===== src/rtl/btn_debounce_pkg.sv =====
// Shared types and defaults for the pushbutton debounce front end.
// State encoding of the per-channel debounce FSM plus default sizing.
package btn_debounce_pkg;

  typedef enum logic [1:0] {
    REL        = 2'd0,
    PRESS_WAIT = 2'd1,
    PRS        = 2'd2,
    REL_WAIT   = 2'd3
  } db_state_e;

  localparam int DEF_N_BTN     = 3;
  localparam int DEF_DB_CYCLES = 500000;
  localparam int DEF_CNT_W     = 19;

endpackage


===== src/rtl/btn_debounce_ch.sv =====
// One debounce channel: 2-flop synchroniser, stability counter, 4-state FSM.
// Latency raw->clean is 2 + DB_CYCLES clocks; no backpressure, strobes are one cycle.
module btn_debounce_ch
  import btn_debounce_pkg::*;
#(
  parameter int DB_CYCLES = DEF_DB_CYCLES,
  parameter int CNT_W     = DEF_CNT_W
) (
  input  logic CLK,
  input  logic RST,
  input  logic btn_raw,
  output logic btn_clean,
  output logic btn_press,
  output logic btn_release
);

  localparam logic [CNT_W-1:0] CNT_LAST = CNT_W'(DB_CYCLES - 1);
  localparam logic [CNT_W-1:0] CNT_ONE  = CNT_W'(1);

  logic            sync1_q, sync2_q;
  db_state_e       state_q, state_d;
  logic [CNT_W-1:0] cnt_q, cnt_d;
  logic            clean_q, clean_d;
  logic            press_q, press_d;
  logic            release_q, release_d;

  always_comb begin
    state_d   = state_q;
    cnt_d     = cnt_q;
    clean_d   = clean_q;
    press_d   = 1'b0;
    release_d = 1'b0;
    unique case (state_q)
      REL: begin
        clean_d = 1'b1;
        if (!sync2_q) begin
          state_d = PRESS_WAIT;
          cnt_d   = CNT_ONE;
        end else begin
          cnt_d = '0;
        end
      end
      PRESS_WAIT: begin
        if (sync2_q) begin
          state_d = REL;
          cnt_d   = '0;
        end else if (cnt_q == CNT_LAST) begin
          state_d = PRS;
          cnt_d   = '0;
          clean_d = 1'b0;
          press_d = 1'b1;
        end else begin
          cnt_d = cnt_q + CNT_ONE;
        end
      end
      PRS: begin
        clean_d = 1'b0;
        if (sync2_q) begin
          state_d = REL_WAIT;
          cnt_d   = CNT_ONE;
        end else begin
          cnt_d = '0;
        end
      end
      REL_WAIT: begin
        if (!sync2_q) begin
          state_d = PRS;
          cnt_d   = '0;
        end else if (cnt_q == CNT_LAST) begin
          state_d   = REL;
          cnt_d     = '0;
          clean_d   = 1'b1;
          release_d = 1'b1;
        end else begin
          cnt_d = cnt_q + CNT_ONE;
        end
      end
      default: begin
        state_d = REL;
        cnt_d   = '0;
        clean_d = 1'b1;
      end
    endcase
  end

  // Synchroniser idles high so a released button looks stable out of reset.
  always_ff @(posedge CLK or negedge RST) begin
    if (!RST) begin
      sync1_q   <= 1'b1;
      sync2_q   <= 1'b1;
      state_q   <= REL;
      cnt_q     <= '0;
      clean_q   <= 1'b1;
      press_q   <= 1'b0;
      release_q <= 1'b0;
    end else begin
      sync1_q   <= btn_raw;
      sync2_q   <= sync1_q;
      state_q   <= state_d;
      cnt_q     <= cnt_d;
      clean_q   <= clean_d;
      press_q   <= press_d;
      release_q <= release_d;
    end
  end

  assign btn_clean   = clean_q;
  assign btn_press   = press_q;
  assign btn_release = release_q;

endmodule


===== src/rtl/btn_debounce.sv =====
// Debounce front end for N_BTN active-low pushbuttons, one independent channel each.
// Latency 2 + DB_CYCLES clocks per accepted edge; no backpressure.
module btn_debounce
  import btn_debounce_pkg::*;
#(
  parameter int N_BTN     = DEF_N_BTN,
  parameter int DB_CYCLES = DEF_DB_CYCLES,
  parameter int CNT_W     = DEF_CNT_W
) (
  input  logic             CLK,
  input  logic             RST,
  input  logic [N_BTN-1:0] btn_raw,
  output logic [N_BTN-1:0] btn_clean,
  output logic [N_BTN-1:0] btn_press,
  output logic [N_BTN-1:0] btn_release
);

  for (genvar i = 0; i < N_BTN; i++) begin : g_ch
    btn_debounce_ch #(
      .DB_CYCLES (DB_CYCLES),
      .CNT_W     (CNT_W)
    ) u_ch (
      .CLK         (CLK),
      .RST         (RST),
      .btn_raw     (btn_raw[i]),
      .btn_clean   (btn_clean[i]),
      .btn_press   (btn_press[i]),
      .btn_release (btn_release[i])
    );
  end

endmodule


===== config.mk =====
export PLATFORM = ihp-sg13g2
export DESIGN_NAME = btn_debounce
export DESIGN_NICKNAME = d
export VERILOG_FILES = /design/src/rtl/btn_debounce_pkg.sv /design/src/rtl/btn_debounce_ch.sv /design/src/rtl/btn_debounce.sv
export SDC_FILE = /design/constraint.sdc
export NUM_CORES = 1
export LEC_CHECK = 0
export BUFFER_PORTS_ARGS = -buffer_cell sg13g2_buf_2
export CAP_MARGIN = 0
export CORE_MARGIN = 22
export CORE_UTILIZATION = 40
export CTS_BUF_LIST = sg13g2_buf_8 sg13g2_buf_16
export DETAILED_ROUTE_END_ITERATION = 10
export PLACE_DENSITY = 0.71
export SETUP_SLACK_MARGIN = 0.02
export SYNTH_ARGS = -nofsm -noshare
export SYNTH_HDL_FRONTEND = slang
export SYNTH_HIERARCHICAL = 1
export SYNTH_SLANG_ARGS = --single-unit

===== constraint.sdc =====
create_clock -name CLK -period 1.2 [get_ports CLK]
set_clock_uncertainty 0.2 [all_clocks]
set_input_delay 0.18 -clock CLK [delete_from_list [all_inputs] [get_ports CLK]]
set_output_delay 0.18 -clock CLK [all_outputs]
set_load 0.05 [all_outputs]

==> impl_summary.log, run 1 <==
[metrics] final number of hold-violating endpoints: 0
[metrics] setup-violating endpoint count in the final report: 37
[metrics] final period demand of the worst path: about 1.3 ns
[metrics] max-slew violation count: 0
[metrics] total grt overflow: 0
[metrics] overall die area: 30440 um2
[metrics] Seq/Total Area, Yosys: 0.5612
[metrics] count of TritonRoute iterations in the first routing pass: 4
[metrics] combined area of all synthesized cells: approximately 7000 um2
[metrics] row count: 34
[metrics] remaining design rule violation count: 0
[metrics] biggest fanout along the worst timing path: 5
[metrics] share of Yosys cell area claimed by the top area cell type: 0.5612
[metrics] data arrival time of the worst path: 1.24 ns
[metrics] Max-Slew Margin vs Limit: 0.9167
[metrics] drt wl/cell: 20.70 um
[metrics] setup repair after global routing missed its margin: true
[metrics] wire length on Metal4: about 160 um
[metrics] critical path class: flip-flop to flip-flop
[metrics] Area Growth Syn to Fin: 36.08%
[metrics] clock-pin slew on the worst setup and hold paths: ~0.03 ns
[metrics] fin worst setup slack: -0.08024 ns
[metrics] Hold WC Path Type: primary input to asynchronous set/reset pin
[metrics] Most Frequent Cell on Critical Path: sg13g2_and4_2
[metrics] first-pass GRT wire length: 18670 um
[metrics] wire length on Metal2: between 6000 and 7000 um
[metrics] maximum number of pins on one net before global-route repair: 17
[metrics] remaining antenna violation count after routing: 0
[metrics] placed wire-length estimate: 7954 um
[metrics] pins over their fanout limit: 1
[metrics] Mapped Avg Cell Area: 18.30 um2
[metrics] Inserted Clock Buffers: 17
[metrics] post-synthesis cell count: approximately 370
[metrics] sequential standard cell area: a little under 4000 um2
[metrics] wire length after detailed routing: 11470 um
[metrics] fraction of layout cells with a size suffix above 1: 0.2401
[metrics] Synth warnings: 6
[metrics] Metal3 wirelength from detailed routing: approximately 4600 um
[metrics] number of antenna violations at the first check in global routing: 0
[metrics] share of synthesized area spent on multiplexers: 0.007994
[metrics] commonest cells in the netlist: 78 x sg13g2_dfrbpq_1, 55 x sg13g2_nor2_1, 25 x sg13g2_xnor2_1
[metrics] # fillers: approximately 860
[metrics] result of the run: finished, violations left
[metrics] Setup TNS Final: -1.357 ns
[metrics] routed vias: between 3k and 4k
[metrics] number of I/O pins: 14
[metrics] core region area: about 17000 um2
[metrics] highest signal layer in the routed design: Metal4
[metrics] top area cells in the synthesized netlist: sg13g2_dfrbpq_1 56%, sg13g2_nor2_1 5.9%, sg13g2_xnor2_1 5.3%, sg13g2_xor2_1 4.1%, sg13g2_a21oi_1 2.8%
[metrics] worst ir drop on vdd: a little under 8 mV
[metrics] crit-path cells: and4_2, and2_2, and4_2, nand2_2, buf_4, nor3_2
[metrics] Final GP Congestion: about 0.49
[metrics] GR Util All Layers: 0.05163
[metrics] area used by multi-input combinational logic: roughly 2900 um2
[metrics] initial core utilization: 0.4073
[metrics] total of buffers placed on input and output ports: 13
[metrics] Netlist cell types: 35
[metrics] width of the die: around 170 um
[metrics] final period utilization: 1.067
[metrics] XOR/XNOR share of the synthesized area: 0.09379
[metrics] number of well-tap cells placed: 0
[metrics] CTS H-tree lvls: 4
[metrics] vias per std cell: 5.706
[metrics] TritonCTS clock tree: done
[metrics] element type at the critical path end: flip-flop
[metrics] delay of the slowest critical-path stage: roughly 0.21 ns
[metrics] count of max-cap constraint violations: 0
[metrics] number of flip-flops and latches in the synthesized netlist: 78
[metrics] Vert. Die Dim: about 170 um
[metrics] type of origin of the critical path: flip-flop
[metrics] Worst Setup Slack post-DPL: -0.1100 ns
[metrics] power per cell area: 712.4 nW/um2
[metrics] basic-gate share of the synthesized area counting and, or, nand and nor cells: 0.2475
[metrics] number of nets at the end of the flow: around 550
[metrics] CTS sink count: 78
[metrics] worst-skew pair later-pin latency: a little under 0.3 ns
[metrics] Synth Flop Type: sg13g2_dfrbpq_1
[metrics] root cell of the clock tree: sg13g2_buf_8
[metrics] Leak Pwr: about 540 nW
[metrics] post-synthesis cell type with the largest combined area: sg13g2_dfrbpq_1
[metrics] antenna diode count: 0
[metrics] count of routing violations after the opening detailed-route iteration: 93
[metrics] main combinational cell family by area after synthesis: simple AND/OR/NAND/NOR gates
[metrics] via count of the first global-routing pass: 3170
[metrics] Slowest cell on crit path: sg13g2_and4_2
[metrics] violated checks: max-fanout violations, negative setup slack
[metrics] share of the synthesized area in compound gates (AO/OA/AOI/OAI): 0.05382
[metrics] highest attainable clock frequency: 781.1 MHz
[metrics] cell with the most instances after synthesis: sg13g2_dfrbpq_1
[metrics] slew of the pin with the lowest slew margin: around 0.21 ns
[metrics] Synth Net Count: 377
[metrics] worst endpoint required time: roughly 1.2 ns
[metrics] CTS max path bufs: 2
==> stage by stage <==
step	power, mW	hold slack [ns]	std cells	area [um2]	utilization
finish	6.602	0.02282	554	9266	0.5543
global route	6.772	0.007259	554	9266	0.5543
CTS	6.652	0.009010	539	9065	0.5422
detailed placement	3.728	-0.01578	488	7889	0.4719
global placement	3.722	-0.01470	487	7882	0.4715
floorplan	3.627	-0.01642	372	6898	-
==> critical path: cells and delay by family, from the launching register on <==
family	cells	cell delay, ns
flops	1	0.18
simple gates	5	0.67
buf+inv	1	0.10
==> per-layer routing <==
layer | up-vias | global-route usage
Metal5 | - | 0
Metal3 | 28 | 0.07648
Metal1 | 1700 | -
Metal2 | 1433 | 0.1351
Metal4 | 0 | 0.002229
==> registers in the layout (all words and copies together) (netlist names) <==
signal                 cells
g_ch.u_ch/state_q          6
g_ch.u_ch/sync1_q          3
g_ch.u_ch/btn_clean        3
g_ch.u_ch/cnt_q           57
g_ch.u_ch/sync2_q          3
g_ch.u_ch/btn_press        3
g_ch.u_ch/btn_release      3
==> worst paths after layout <==
path | startpoint | endpoint | slack (ns) | cells after the start
worst max-delay path | g_ch[1].u_ch/cnt_q[3] | g_ch[1].u_ch/btn_press | -0.08 | 6
worst min-delay path | RST | g_ch[2].u_ch/cnt_q[8] | 0.02 | 2
worst max register to register | g_ch[1].u_ch/cnt_q[3] | g_ch[1].u_ch/btn_press | -0.08 | 6
worst min register to register | g_ch[1].u_ch/sync2_q | g_ch[1].u_ch/btn_release | 0.11 | 1
max in group asynchronous | RST | g_ch[0].u_ch/cnt_q[12] | 0.36 | 2
min in group CLK | g_ch[1].u_ch/sync2_q | g_ch[1].u_ch/btn_release | 0.11 | 1
==> report_power, final <==
part	internal [mW]	switching [mW]
Combinational	0.0750	0.0867
Clock	2.03	0.858
Sequential	3.54	0.0130
==> layout by cell type (no fill, tap or decap), types with 3 or more instances in the layout <==
cell and count:
sg13g2_a21oi_1 18, sg13g2_a21oi_2 3, sg13g2_and2_1 3, sg13g2_and3_1 8, sg13g2_and4_1 8, sg13g2_and4_2 3
sg13g2_buf_1 96, sg13g2_buf_16 17, sg13g2_buf_2 39, sg13g2_buf_4 7, sg13g2_buf_8 12, sg13g2_dfrbpq_1 61
sg13g2_dfrbpq_2 17, sg13g2_dlygate4sd3_1 7, sg13g2_inv_1 36, sg13g2_mux2_1 3, sg13g2_nand2_1 19, sg13g2_nand2b_1 5
sg13g2_nand3_1 18, sg13g2_nand4_1 16, sg13g2_nor2_1 43, sg13g2_nor2_2 12, sg13g2_nor3_2 8, sg13g2_nor4_1 3
sg13g2_nor4_2 4, sg13g2_o21ai_1 15, sg13g2_or2_1 3, sg13g2_or3_1 6, sg13g2_or3_2 5, sg13g2_xnor2_1 25
sg13g2_xor2_1 19
==> what timing repair did <==
action	CTS	global route
pin swaps	25	27
setup buffers	13	17
hold endpoints to repair	10	0
resized for setup	33	27
hold buffers	7	0
setup endpoints to repair	47	55
==> area by class of cell <==
class | count | area share
Clock buffer | 17 | 0.08087
Clock inverter | 14 | 0.008224
Multi-Input combinational cell | 262 | 0.3127
Timing Repair Buffer | 161 | 0.1696
Inverter | 22 | 0.01292
Sequential cell | 78 | 0.4157
==> kinds of logic after synthesis <==
| family | after synthesis |
|---|---|
| AO/OA/AOI/OAI | 39 |
| XOR/XNOR | 44 |
| buffers and inverters | 32 |
| AND/OR/NAND/NOR | 176 |
| multiplexers | 3 |
| flip-flops | 78 |
Note: power is estimated with default switching activity, not from simulation.
==> run 2, diff against run 1 <==
--- a/config.mk
+++ b/config.mk
@@ -11,8 +11,8 @@
 export CORE_UTILIZATION = 40
 export CTS_BUF_LIST = sg13g2_buf_8 sg13g2_buf_16
 export DETAILED_ROUTE_END_ITERATION = 10
-export PLACE_DENSITY = 0.71
 export SETUP_SLACK_MARGIN = 0.02
+export SLEW_MARGIN = 20
 export SYNTH_ARGS = -nofsm -noshare
 export SYNTH_HDL_FRONTEND = slang
 export SYNTH_HIERARCHICAL = 1
==> run 2 against run 1 <==
Compared with the run above:
- the flow still finishes with violations (max-fanout violations, negative setup slack)
- register-to-register slack got worse by 0.02 ns
- first-iteration DRC count rose by 9.7%
- global-route usage barely moved
- utilization fell by 1.6 points
- cell count fell by 3.1%
- largest cell class unchanged
- maximum frequency fell by 1.5%
- die area did not move
- sequential share of layout area rose by 1.1 points
- via count fell by 4.7%
- worst hold slack improved by 0.0057 ns
- clock power rose by 1%
==> impl_summary.log, run 2 (synthesis gave the netlist of run 1 again) <==
[metrics] result of the run: finished, violations left (unchanged)
[metrics] violated checks: max-fanout violations, negative setup slack (unchanged)
[metrics] Vert. Die Dim: 174.5 um (unchanged)
[metrics] remaining antenna violation count after routing: 0 (unchanged)
[metrics] wire length on Metal2: 6700 um (was 6751 um)
[metrics] worst ir drop on vdd: 8.728 mV (was 7.694 mV)
[metrics] pins over their fanout limit: 1 (unchanged)
[metrics] count of TritonRoute iterations in the first routing pass: 4 (unchanged)
[metrics] setup repair after global routing missed its margin: true (unchanged)
[metrics] fraction of layout cells with a size suffix above 1: 0.2179 (was 0.2401)
[metrics] GR Util All Layers: 0.05189 (was 0.05163)
[metrics] number of well-tap cells placed: 0 (unchanged)
[metrics] placed wire-length estimate: 7761 um (was 7954 um)
[metrics] CP Buf/Inv Count: 0 (was 1)
[metrics] power per cell area: 734.8 nW/um2 (was 712.4 nW/um2)
[metrics] worst-skew pair later-pin latency: 0.30 ns (was 0.29 ns)
[metrics] root cell of the clock tree: sg13g2_buf_8 (unchanged)
[metrics] count of routing violations after the opening detailed-route iteration: 102 (was 93)
[metrics] number of antenna violations at the first check in global routing: 0 (unchanged)
[metrics] Max-Slew Margin vs Limit: 0.9129 (was 0.9167)
[metrics] routed vias: 3011 (was 3161)
[metrics] Leak Pwr: 541.5 nW (was 536.6 nW)
[metrics] Critical Path Start: g_ch[1].u_ch/cnt_q[2] (was g_ch[1].u_ch/cnt_q[3])
[metrics] final period utilization: 1.083 (was 1.067)
[metrics] core region area: 16720 um2 (unchanged)
[metrics] crit-path cells: and4_2, and2_2, and4_2, nand2_2, mux2_1 (was and4_2, and2_2, and4_2, nand2_2, buf_4, nor3_2)
[metrics] via count of the first global-routing pass: 3145 (was 3170)
[metrics] source of the worst register-to-register timing path: g_ch[1].u_ch/cnt_q[2] (was g_ch[1].u_ch/cnt_q[3])
[metrics] Metal3 wirelength from detailed routing: 4363 um (was 4559 um)
[metrics] top library cells by usage in the layout, fill and taps aside: 91 x sg13g2_buf_1, 66 x sg13g2_dfrbpq_1, 41 x sg13g2_nor2_1 (was 96 x sg13g2_buf_1, 61 x sg13g2_dfrbpq_1, 43 x sg13g2_nor2_1)
[metrics] slew of the pin with the lowest slew margin: 0.2183 ns (was 0.2088 ns)
[metrics] wire length on Metal4: 91 um (was 158 um)
[metrics] CTS max path bufs: 2 (unchanged)
[metrics] Slowest cell on crit path: sg13g2_and4_2 (unchanged)
[metrics] setup-violating endpoint count in the final report: 32 (was 37)
[metrics] maximum number of pins on one net before global-route repair: 17 (unchanged)
[metrics] wire length after detailed routing: 11150 um (was 11470 um)
[metrics] worst endpoint required time: 1.18 ns (was 1.16 ns)
[metrics] final number of hold-violating endpoints: 0 (unchanged)
[metrics] final period demand of the worst path: 1.299 ns (was 1.280 ns)
[metrics] total grt overflow: 0 (unchanged)
[metrics] number of I/O pins: 14 (unchanged)
[metrics] type of origin of the critical path: flip-flop (unchanged)
[metrics] first-pass GRT wire length: 18660 um (was 18670 um)
[metrics] data arrival time of the worst path: 1.28 ns (was 1.24 ns)
[metrics] count of max-cap constraint violations: 0 (unchanged)
[metrics] number of nets at the end of the flow: 529 (was 547)
[metrics] total of buffers placed on input and output ports: 13 (unchanged)
[metrics] max-slew violation count: 0 (unchanged)
[metrics] biggest registers after layout: g_ch.u_ch/cnt_q (57), g_ch.u_ch/state_q (6) (unchanged)
[metrics] overall die area: 30440 um2 (unchanged)
[metrics] kind of cell adding the most delay to the critical path: simple AND/OR/NAND/NOR gates (unchanged)
[metrics] element type at the critical path end: flip-flop (unchanged)
[metrics] vias per std cell: 5.607 (was 5.706)
[metrics] Most Frequent Cell on Critical Path: sg13g2_and4_2 (unchanged)
[metrics] clock-pin slew on the worst setup and hold paths: 0.03 ns (about the same)
[metrics] critical path class: flip-flop to flip-flop (unchanged)
[metrics] Inserted Clock Buffers: 17 (unchanged)
[metrics] antenna diode count: 0 (unchanged)
[metrics] biggest fanout along the worst timing path: 5 (unchanged)
[metrics] CTS H-tree lvls: 4 (unchanged)
[metrics] remaining design rule violation count: 0 (unchanged)
[metrics] drt wl/cell: 20.77 um (was 20.70 um)
[metrics] Final GP Congestion: 0.4739 (was 0.4860)
[metrics] register containing the most flip-flops in the final layout: g_ch.u_ch/cnt_q (unchanged)
[metrics] width of the die: 174.5 um (unchanged)
[metrics] row count: 34 (unchanged)
[metrics] fin worst setup slack: -0.09947 ns (was -0.08024 ns)
[metrics] commonest non-fill, non-tap cell in the layout: sg13g2_buf_1 (unchanged)
[metrics] delay of the slowest critical-path stage: 0.23 ns (was 0.21 ns)
[metrics] CTS sink count: 78 (unchanged)
[metrics] Hold WC Path Type: primary input to asynchronous set/reset pin (unchanged)
[metrics] Largest register FFs: 57 (unchanged)
[metrics] highest attainable clock frequency: 769.5 MHz (was 781.1 MHz)
[metrics] TritonCTS clock tree: done (unchanged)
[metrics] Final Total Pwr: 6.614 mW (was 6.602 mW)
[metrics] initial core utilization: 0.4073 (unchanged)
[metrics] Worst Setup Slack post-DPL: -0.08457 ns (was -0.1100 ns)
[metrics] Area Growth Syn to Fin: 32.19% (was 36.08%)
-- run 2: cell count changes in the layout (fill, tap and decap cells not counted), sizes merged --
cell / delta
buf: -17
dlygate4sd3: -1
inv: +1
-- run 2: path summary, 6_finish.rpt --
path	end	slack [ns]	cells past startpoint
setup reg to reg	g_ch[1].u_ch/state_q[1]	-0.1	5
hold / removal	g_ch[1].u_ch/cnt_q[10]	0.03	2
setup / recovery	g_ch[1].u_ch/state_q[1]	-0.1	5
min in group CLK	g_ch[1].u_ch/btn_press	0.13	1
hold reg to reg	g_ch[1].u_ch/btn_press	0.13	1
max in group asynchronous	g_ch[2].u_ch/cnt_q[12]	0.56	3
-- run 2: timing repair --
action	4_1_cts	5_1_grt
gates resized for setup	24	16
endpoints found under the setup margin	47	58
setup buffers	13	6
hold endpoints to repair	6	0
pin swaps	23	12
hold buffers	6	0
-- run 2: routing by layer --
layer / vias to the layer above / track usage / part of all wire
Metal1: 1668 / - / -
Metal2: 1325 / 0.1397 / 0.60
Metal3: 18 / 0.07557 / 0.39
Metal4: 0 / 0 / 0.0082
Metal5: - / 0 / 0
-- run 2: worst register-to-register path, delay by kind of cell, from the launching register on --
family / cells / stage delay, ns
muxes: 1 / 0.15
DFF: 1 / 0.18
and+or+nand+nor: 4 / 0.66
-- run 2: cell type report --
type                            count  area [um2]
Fill cell                         903        7717
Timing Repair Buffer              143        1308
Sequential cell                    78        3843
Clock inverter                     15       81.65
Clock buffer                       17       749.3
Multi-Input combinational cell    262        2899
Inverter                           22       119.8
-- run 2: power by group --
group	internal (mW)	switching [mW]	total, mW
clock network	2.03	0.888	2.92
registers	3.54	0.0118	3.55
logic	0.0572	0.0849	0.142
total	5.63	0.985	6.61
-- run 2: per-stage QoR --
stage / area (um2) / TNS [ns] / utilization / hold slack [ns] / cells
floorplan: 6898 / -1.440 / - / -0.01642 / 372
global placement: 7762 / -0.8289 / 0.4643 / -0.01497 / 482
detailed placement: 7762 / -1.170 / 0.4643 / -0.01551 / 482
CTS: 8896 / -1.191 / 0.5321 / 0.02979 / 533
global route: 9001 / -4.653 / 0.5384 / 0.03933 / 537
finish: 9001 / -1.575 / 0.5384 / 0.02848 / 537
==> run 3, diff against run 2 <==
--- a/config.mk
+++ b/config.mk
@@ -5,11 +5,13 @@
 export SDC_FILE = /design/constraint.sdc
 export NUM_CORES = 1
 export LEC_CHECK = 0
+export ABC_AREA = 1
 export BUFFER_PORTS_ARGS = -buffer_cell sg13g2_buf_2
 export CAP_MARGIN = 0
 export CORE_MARGIN = 22
 export CORE_UTILIZATION = 40
 export CTS_BUF_LIST = sg13g2_buf_8 sg13g2_buf_16
+export CTS_CLUSTER_DIAMETER = 30
 export DETAILED_ROUTE_END_ITERATION = 10
 export SETUP_SLACK_MARGIN = 0.02
 export SLEW_MARGIN = 20
==> run 3 against run 2 <==
Compared with the run above:
- the flow still finishes with violations (max-fanout violations, negative setup slack)
- first-iteration DRC count increased by 92%
- synthesized cell count increased by 0.27%
- sequential cell count unchanged
- sequential power about the same
- cell area increased by 3.7%
- area after synthesis decreased by 8.5%
- worst hold slack got worse by 0.024 ns
- largest cell class unchanged
- largest power group unchanged
==> impl_summary.log, run 3 <==
[metrics] result of the run: finished, violations left (unchanged)
[metrics] violated checks: max-fanout violations, negative setup slack (unchanged)
[metrics] total internal power: 5.634 mW (was 5.628 mW)
[metrics] Gate power share: 0.026 (was 0.021)
[metrics] Netlist cell types: 22 (was 35)
[metrics] biggest registers after layout: g_ch.u_ch/cnt_q (57), g_ch.u_ch/state_q (6) (unchanged)
[metrics] switching part of the total: 0.1498 (was 0.1489)
[metrics] crit-path cells: nand3_1, nor3_2, nand4_1, nor3_2, nand4_1, buf_2, nor3_2, nand3_1, nand2_1, nor2b_2 (was and4_2, and2_2, and4_2, nand2_2, mux2_1)
[metrics] Worst Reg-to-Reg Cells: 10 (was 5)
[metrics] type of origin of the critical path: flip-flop (unchanged)
[metrics] Area Growth Syn to Fin: 49.81% (was 32.19%)
[metrics] element type at the critical path end: flip-flop (unchanged)
[metrics] wire length after detailed routing: 12030 um (was 11150 um)
[metrics] kind of cell adding the most delay to the critical path: simple AND/OR/NAND/NOR gates (unchanged)
[metrics] dpl cell area: 7490 um2 (was 7762 um2)
[metrics] cell with the most instances after synthesis: sg13g2_dfrbpq_1 (unchanged)
[metrics] total grt overflow: 0 (unchanged)
[metrics] clock network fraction of total power: 0.437 (was 0.441)
[metrics] drt wl/cell: 20.09 um (was 20.77 um)
[metrics] commonest non-fill, non-tap cell in the layout: sg13g2_buf_1 (unchanged)
[metrics] depth of the critical timing path with buffers and inverters included: 10 (was 5)
[metrics] root cell of the clock tree: sg13g2_buf_8 (unchanged)
[metrics] highest attainable clock frequency: 590.5 MHz (was 769.5 MHz)
[metrics] total of buffers placed on input and output ports: 13 (unchanged)
[metrics] combined area of all synthesized cells: 6229 um2 (was 6809 um2)
[metrics] routed vias: 3218 (was 3011)
[metrics] summed area of non-filler cells in the final layout: 9331 um2 (was 9001 um2)
[metrics] biggest fanout along the worst timing path: 4 (was 5)
[metrics] via count of the first global-routing pass: 3239 (was 3145)
[metrics] Vert. Die Dim: 168.8 um (was 174.5 um)
[metrics] slew of the pin with the lowest slew margin: 0.2471 ns (was 0.2183 ns)
[metrics] vias per std cell: 5.372 (was 5.607)
[metrics] clock-pin slew on the worst setup and hold paths: 0.03 ns (about the same)
[metrics] row count: 32 (was 34)
[metrics] Synth Flop Type: sg13g2_dfrbpq_1 (unchanged)
[metrics] first-pass GRT wire length: 18940 um (was 18660 um)
[metrics] critical path class: flip-flop to flip-flop (unchanged)
[metrics] Largest register FFs: 57 (unchanged)
[metrics] commonest cells in the netlist: 78 x sg13g2_dfrbpq_1, 74 x sg13g2_nor2_1, 64 x sg13g2_inv_1 (was 78 x sg13g2_dfrbpq_1, 55 x sg13g2_nor2_1, 25 x sg13g2_xnor2_1)
[metrics] final number of hold-violating endpoints: 0 (unchanged)
[metrics] Final Total Pwr: 6.628 mW (was 6.614 mW)
[metrics] Slowest cell on crit path: sg13g2_dfrbpq_1 (was sg13g2_and4_2)
[metrics] top area cells in the synthesized netlist: sg13g2_dfrbpq_1 61%, sg13g2_nor2_1 8.6%, sg13g2_nor3_1 7.4%, sg13g2_inv_1 5.6%, sg13g2_nand2_1 3.5% (was sg13g2_dfrbpq_1 56%, sg13g2_nor2_1 5.9%, sg13g2_xnor2_1 5.3%, sg13g2_xor2_1 4.1%, sg13g2_a21oi_1 2.8%)
[metrics] endpoint of the lowest-slack register-to-register path: g_ch[1].u_ch/cnt_q[18] (was g_ch[1].u_ch/state_q[1])
[metrics] antenna diode count: 0 (unchanged)
[metrics] pins over their fanout limit: 1 (unchanged)
[metrics] number of I/O pins: 14 (unchanged)
[metrics] width of the die: 168.8 um (was 174.5 um)
[metrics] GR Util All Layers: 0.05669 (was 0.05189)
[metrics] power per cell area: 710.3 nW/um2 (was 734.8 nW/um2)
[metrics] setup repair after global routing missed its margin: true (unchanged)
[metrics] number of nets at the end of the flow: 593 (was 529)
[metrics] CTS max path bufs: 2 (unchanged)
[metrics] Hold WC Path Type: flip-flop to flip-flop (was primary input to asynchronous set/reset pin)
[metrics] Most Frequent Cell on Critical Path: sg13g2_nor3_2 (was sg13g2_and4_2)
[metrics] TritonCTS clock tree: done (unchanged)
[metrics] top library cells by usage in the layout, fill and taps aside: 133 x sg13g2_buf_1, 69 x sg13g2_dfrbpq_1, 59 x sg13g2_inv_1 (was 91 x sg13g2_buf_1, 66 x sg13g2_dfrbpq_1, 41 x sg13g2_nor2_1)
[metrics] worst ir drop on vdd: 12.69 mV (was 8.728 mV)
[metrics] count of routing violations after the opening detailed-route iteration: 196 (was 102)
[metrics] setup-violating endpoint count in the final report: 47 (was 32)
[metrics] post-synthesis cell count: 373 (was 372)
[metrics] register share of total power: 0.537 (about the same)
[metrics] Final GP Congestion: 0.4879 (was 0.4739)
[metrics] worst endpoint required time: 1.17 ns (was 1.18 ns)
[metrics] count of max-cap constraint violations: 0 (unchanged)
[metrics] delay of the slowest critical-path stage: 0.18 ns (was 0.23 ns)
[metrics] fraction of layout cells with a size suffix above 1: 0.3372 (was 0.2179)
[metrics] Critical Path Start: g_ch[1].u_ch/cnt_q[2] (unchanged)
[metrics] Max-Slew Margin vs Limit: 0.9015 (was 0.9129)
[metrics] Synth Net Count: 378 (was 377)
[metrics] Mapped Avg Cell Area: 16.70 um2 (was 18.30 um2)
[metrics] count of TritonRoute iterations in the first routing pass: 4 (unchanged)
[metrics] CP Buf/Inv Count: 1 (was 0)
[metrics] capturing instance or port of the critical path: g_ch[1].u_ch/cnt_q[18] (was g_ch[1].u_ch/state_q[1])
[metrics] Seq/Total Area, Yosys: 0.6135 (was 0.5612)
[metrics] Synth warnings: 6 (unchanged)
[metrics] CTS sink count: 78 (unchanged)
[metrics] remaining antenna violation count after routing: 0 (unchanged)
[metrics] placed wire-length estimate: 7742 um (was 7761 um)
[metrics] final period demand of the worst path: 1.693 ns (was 1.299 ns)
[metrics] # fillers: 747 (was 903)
[metrics] Inserted Clock Buffers: 17 (unchanged)
[metrics] final cell utilization of the core: 0.6205 (was 0.5384)
[metrics] number of antenna violations at the first check in global routing: 0 (unchanged)
[metrics] overall die area: 28490 um2 (was 30440 um2)
[metrics] data arrival time of the worst path: 1.66 ns (was 1.28 ns)
[metrics] share of Yosys cell area claimed by the top area cell type: 0.6135 (was 0.5612)
[metrics] initial core utilization: 0.4142 (was 0.4073)
[metrics] Leak Pwr: 425.1 nW (was 541.5 nW)
[metrics] CTS H-tree lvls: 4 (unchanged)
[metrics] register containing the most flip-flops in the final layout: g_ch.u_ch/cnt_q (unchanged)
[metrics] final period utilization: 1.411 (was 1.083)
[metrics] core region area: 15040 um2 (was 16720 um2)
[metrics] remaining design rule violation count: 0 (unchanged)
[metrics] worst-skew pair later-pin latency: 0.29 ns (was 0.30 ns)
[metrics] source of the worst register-to-register timing path: g_ch[1].u_ch/cnt_q[2] (unchanged)
[metrics] max-slew violation count: 0 (unchanged)
[metrics] number of well-tap cells placed: 0 (unchanged)
[metrics] R2R Setup Slk: -0.49 ns (was -0.1 ns)
[metrics] number of flip-flops and latches in the synthesized netlist: 78 (unchanged)
[metrics] maximum number of pins on one net before global-route repair: 17 (unchanged)
[metrics] fin worst setup slack: -0.4935 ns (was -0.09947 ns)
[metrics] net switching power: 0.9931 mW (was 0.9849 mW)
[metrics] post-synthesis cell type with the largest combined area: sg13g2_dfrbpq_1 (unchanged)
## run 3: area by class of cell
type,count,area (um2),area share
clock buffer,17,749.3,0.08030
clock inverter,13,70.76,0.007583
inverter,64,410.1,0.04394
timing repair buffer,199,1744,0.1869
sequential,78,3837,0.4112
multi-input combinational,228,2520,0.2701
## run 3: how the worst min path moves through the flow
stage	startpoint	end	slack, ns	depth (start not counted)
after global placement	g_ch[1].u_ch/sync1_q	g_ch[1].u_ch/sync2_q	-0.02	0
final	g_ch[0].u_ch/sync1_q	g_ch[0].u_ch/sync2_q	0.005	0
after detailed placement	g_ch[1].u_ch/sync1_q	g_ch[1].u_ch/sync2_q	-0.01	0
after floorplan	g_ch[0].u_ch/sync1_q	g_ch[0].u_ch/sync2_q	-0.02	0
after CTS	g_ch[0].u_ch/sync1_q	g_ch[0].u_ch/sync2_q	0.01	0
after global routing	g_ch[0].u_ch/sync1_q	g_ch[0].u_ch/sync2_q	0.02	0
## run 3: repair_timing
item,4_1_cts,5_1_grt
pin swaps,25,32
endpoints found under the hold margin,8,0
gates resized for setup,64,92
setup buffers,35,22
endpoints found under the setup margin,51,62
hold buffers,6,0
## run 3: routing by layer
layer	track usage	routed length, um	vias to the layer above
Metal1	-	-	1721
Metal2	0.1537	7213	1436
Metal3	0.08009	4475	61
Metal4	0.001915	344	0
Metal5	0	0	-
## run 3: stage by stage
stage / setup TNS, ns / setup WS [ns] / hold WS [ns] / std cells
2_1_floorplan: -6.925 / -0.4588 / -0.01642 / 373
3_3_place_gp: -7.902 / -0.3342 / -0.01590 / 530
3_5_place_dp: -10.06 / -0.4126 / -0.01414 / 530
4_1_cts: -11.72 / -0.4375 / 0.01446 / 596
5_1_grt: -16.34 / -0.6290 / 0.01963 / 599
6_report: -11.43 / -0.4935 / 0.004747 / 599
## run 3: logic make-up after synthesis
group	after synthesis	share of synthesized area
AOI/OAI and AO/OA	13	0.02156
xor gates and xnor gates	3	0.006991
buffers and inverters	67	0.05942
DFF	78	0.6135
and+or+nand+nor	212	0.2986
## run 3: power groups by stage
stage / sequential, mW / combinational, mW / clock (mW)
finish: 3.56 / 0.170 / 2.90
CTS: 3.56 / 0.162 / 2.94
detailed placement: 3.59 / 0.145 / 0
floorplan: 3.59 / 0.0509 / 0
global route: 3.56 / 0.186 / 3.03
global placement: 3.58 / 0.142 / 0
## run 3: worst register-to-register path, delay by kind of cell, from the launching register on
family,cells,stage delay (ns)
DFF,1,0.18
buffers and inverters,1,0.13
and+or+nand+nor,9,1.08
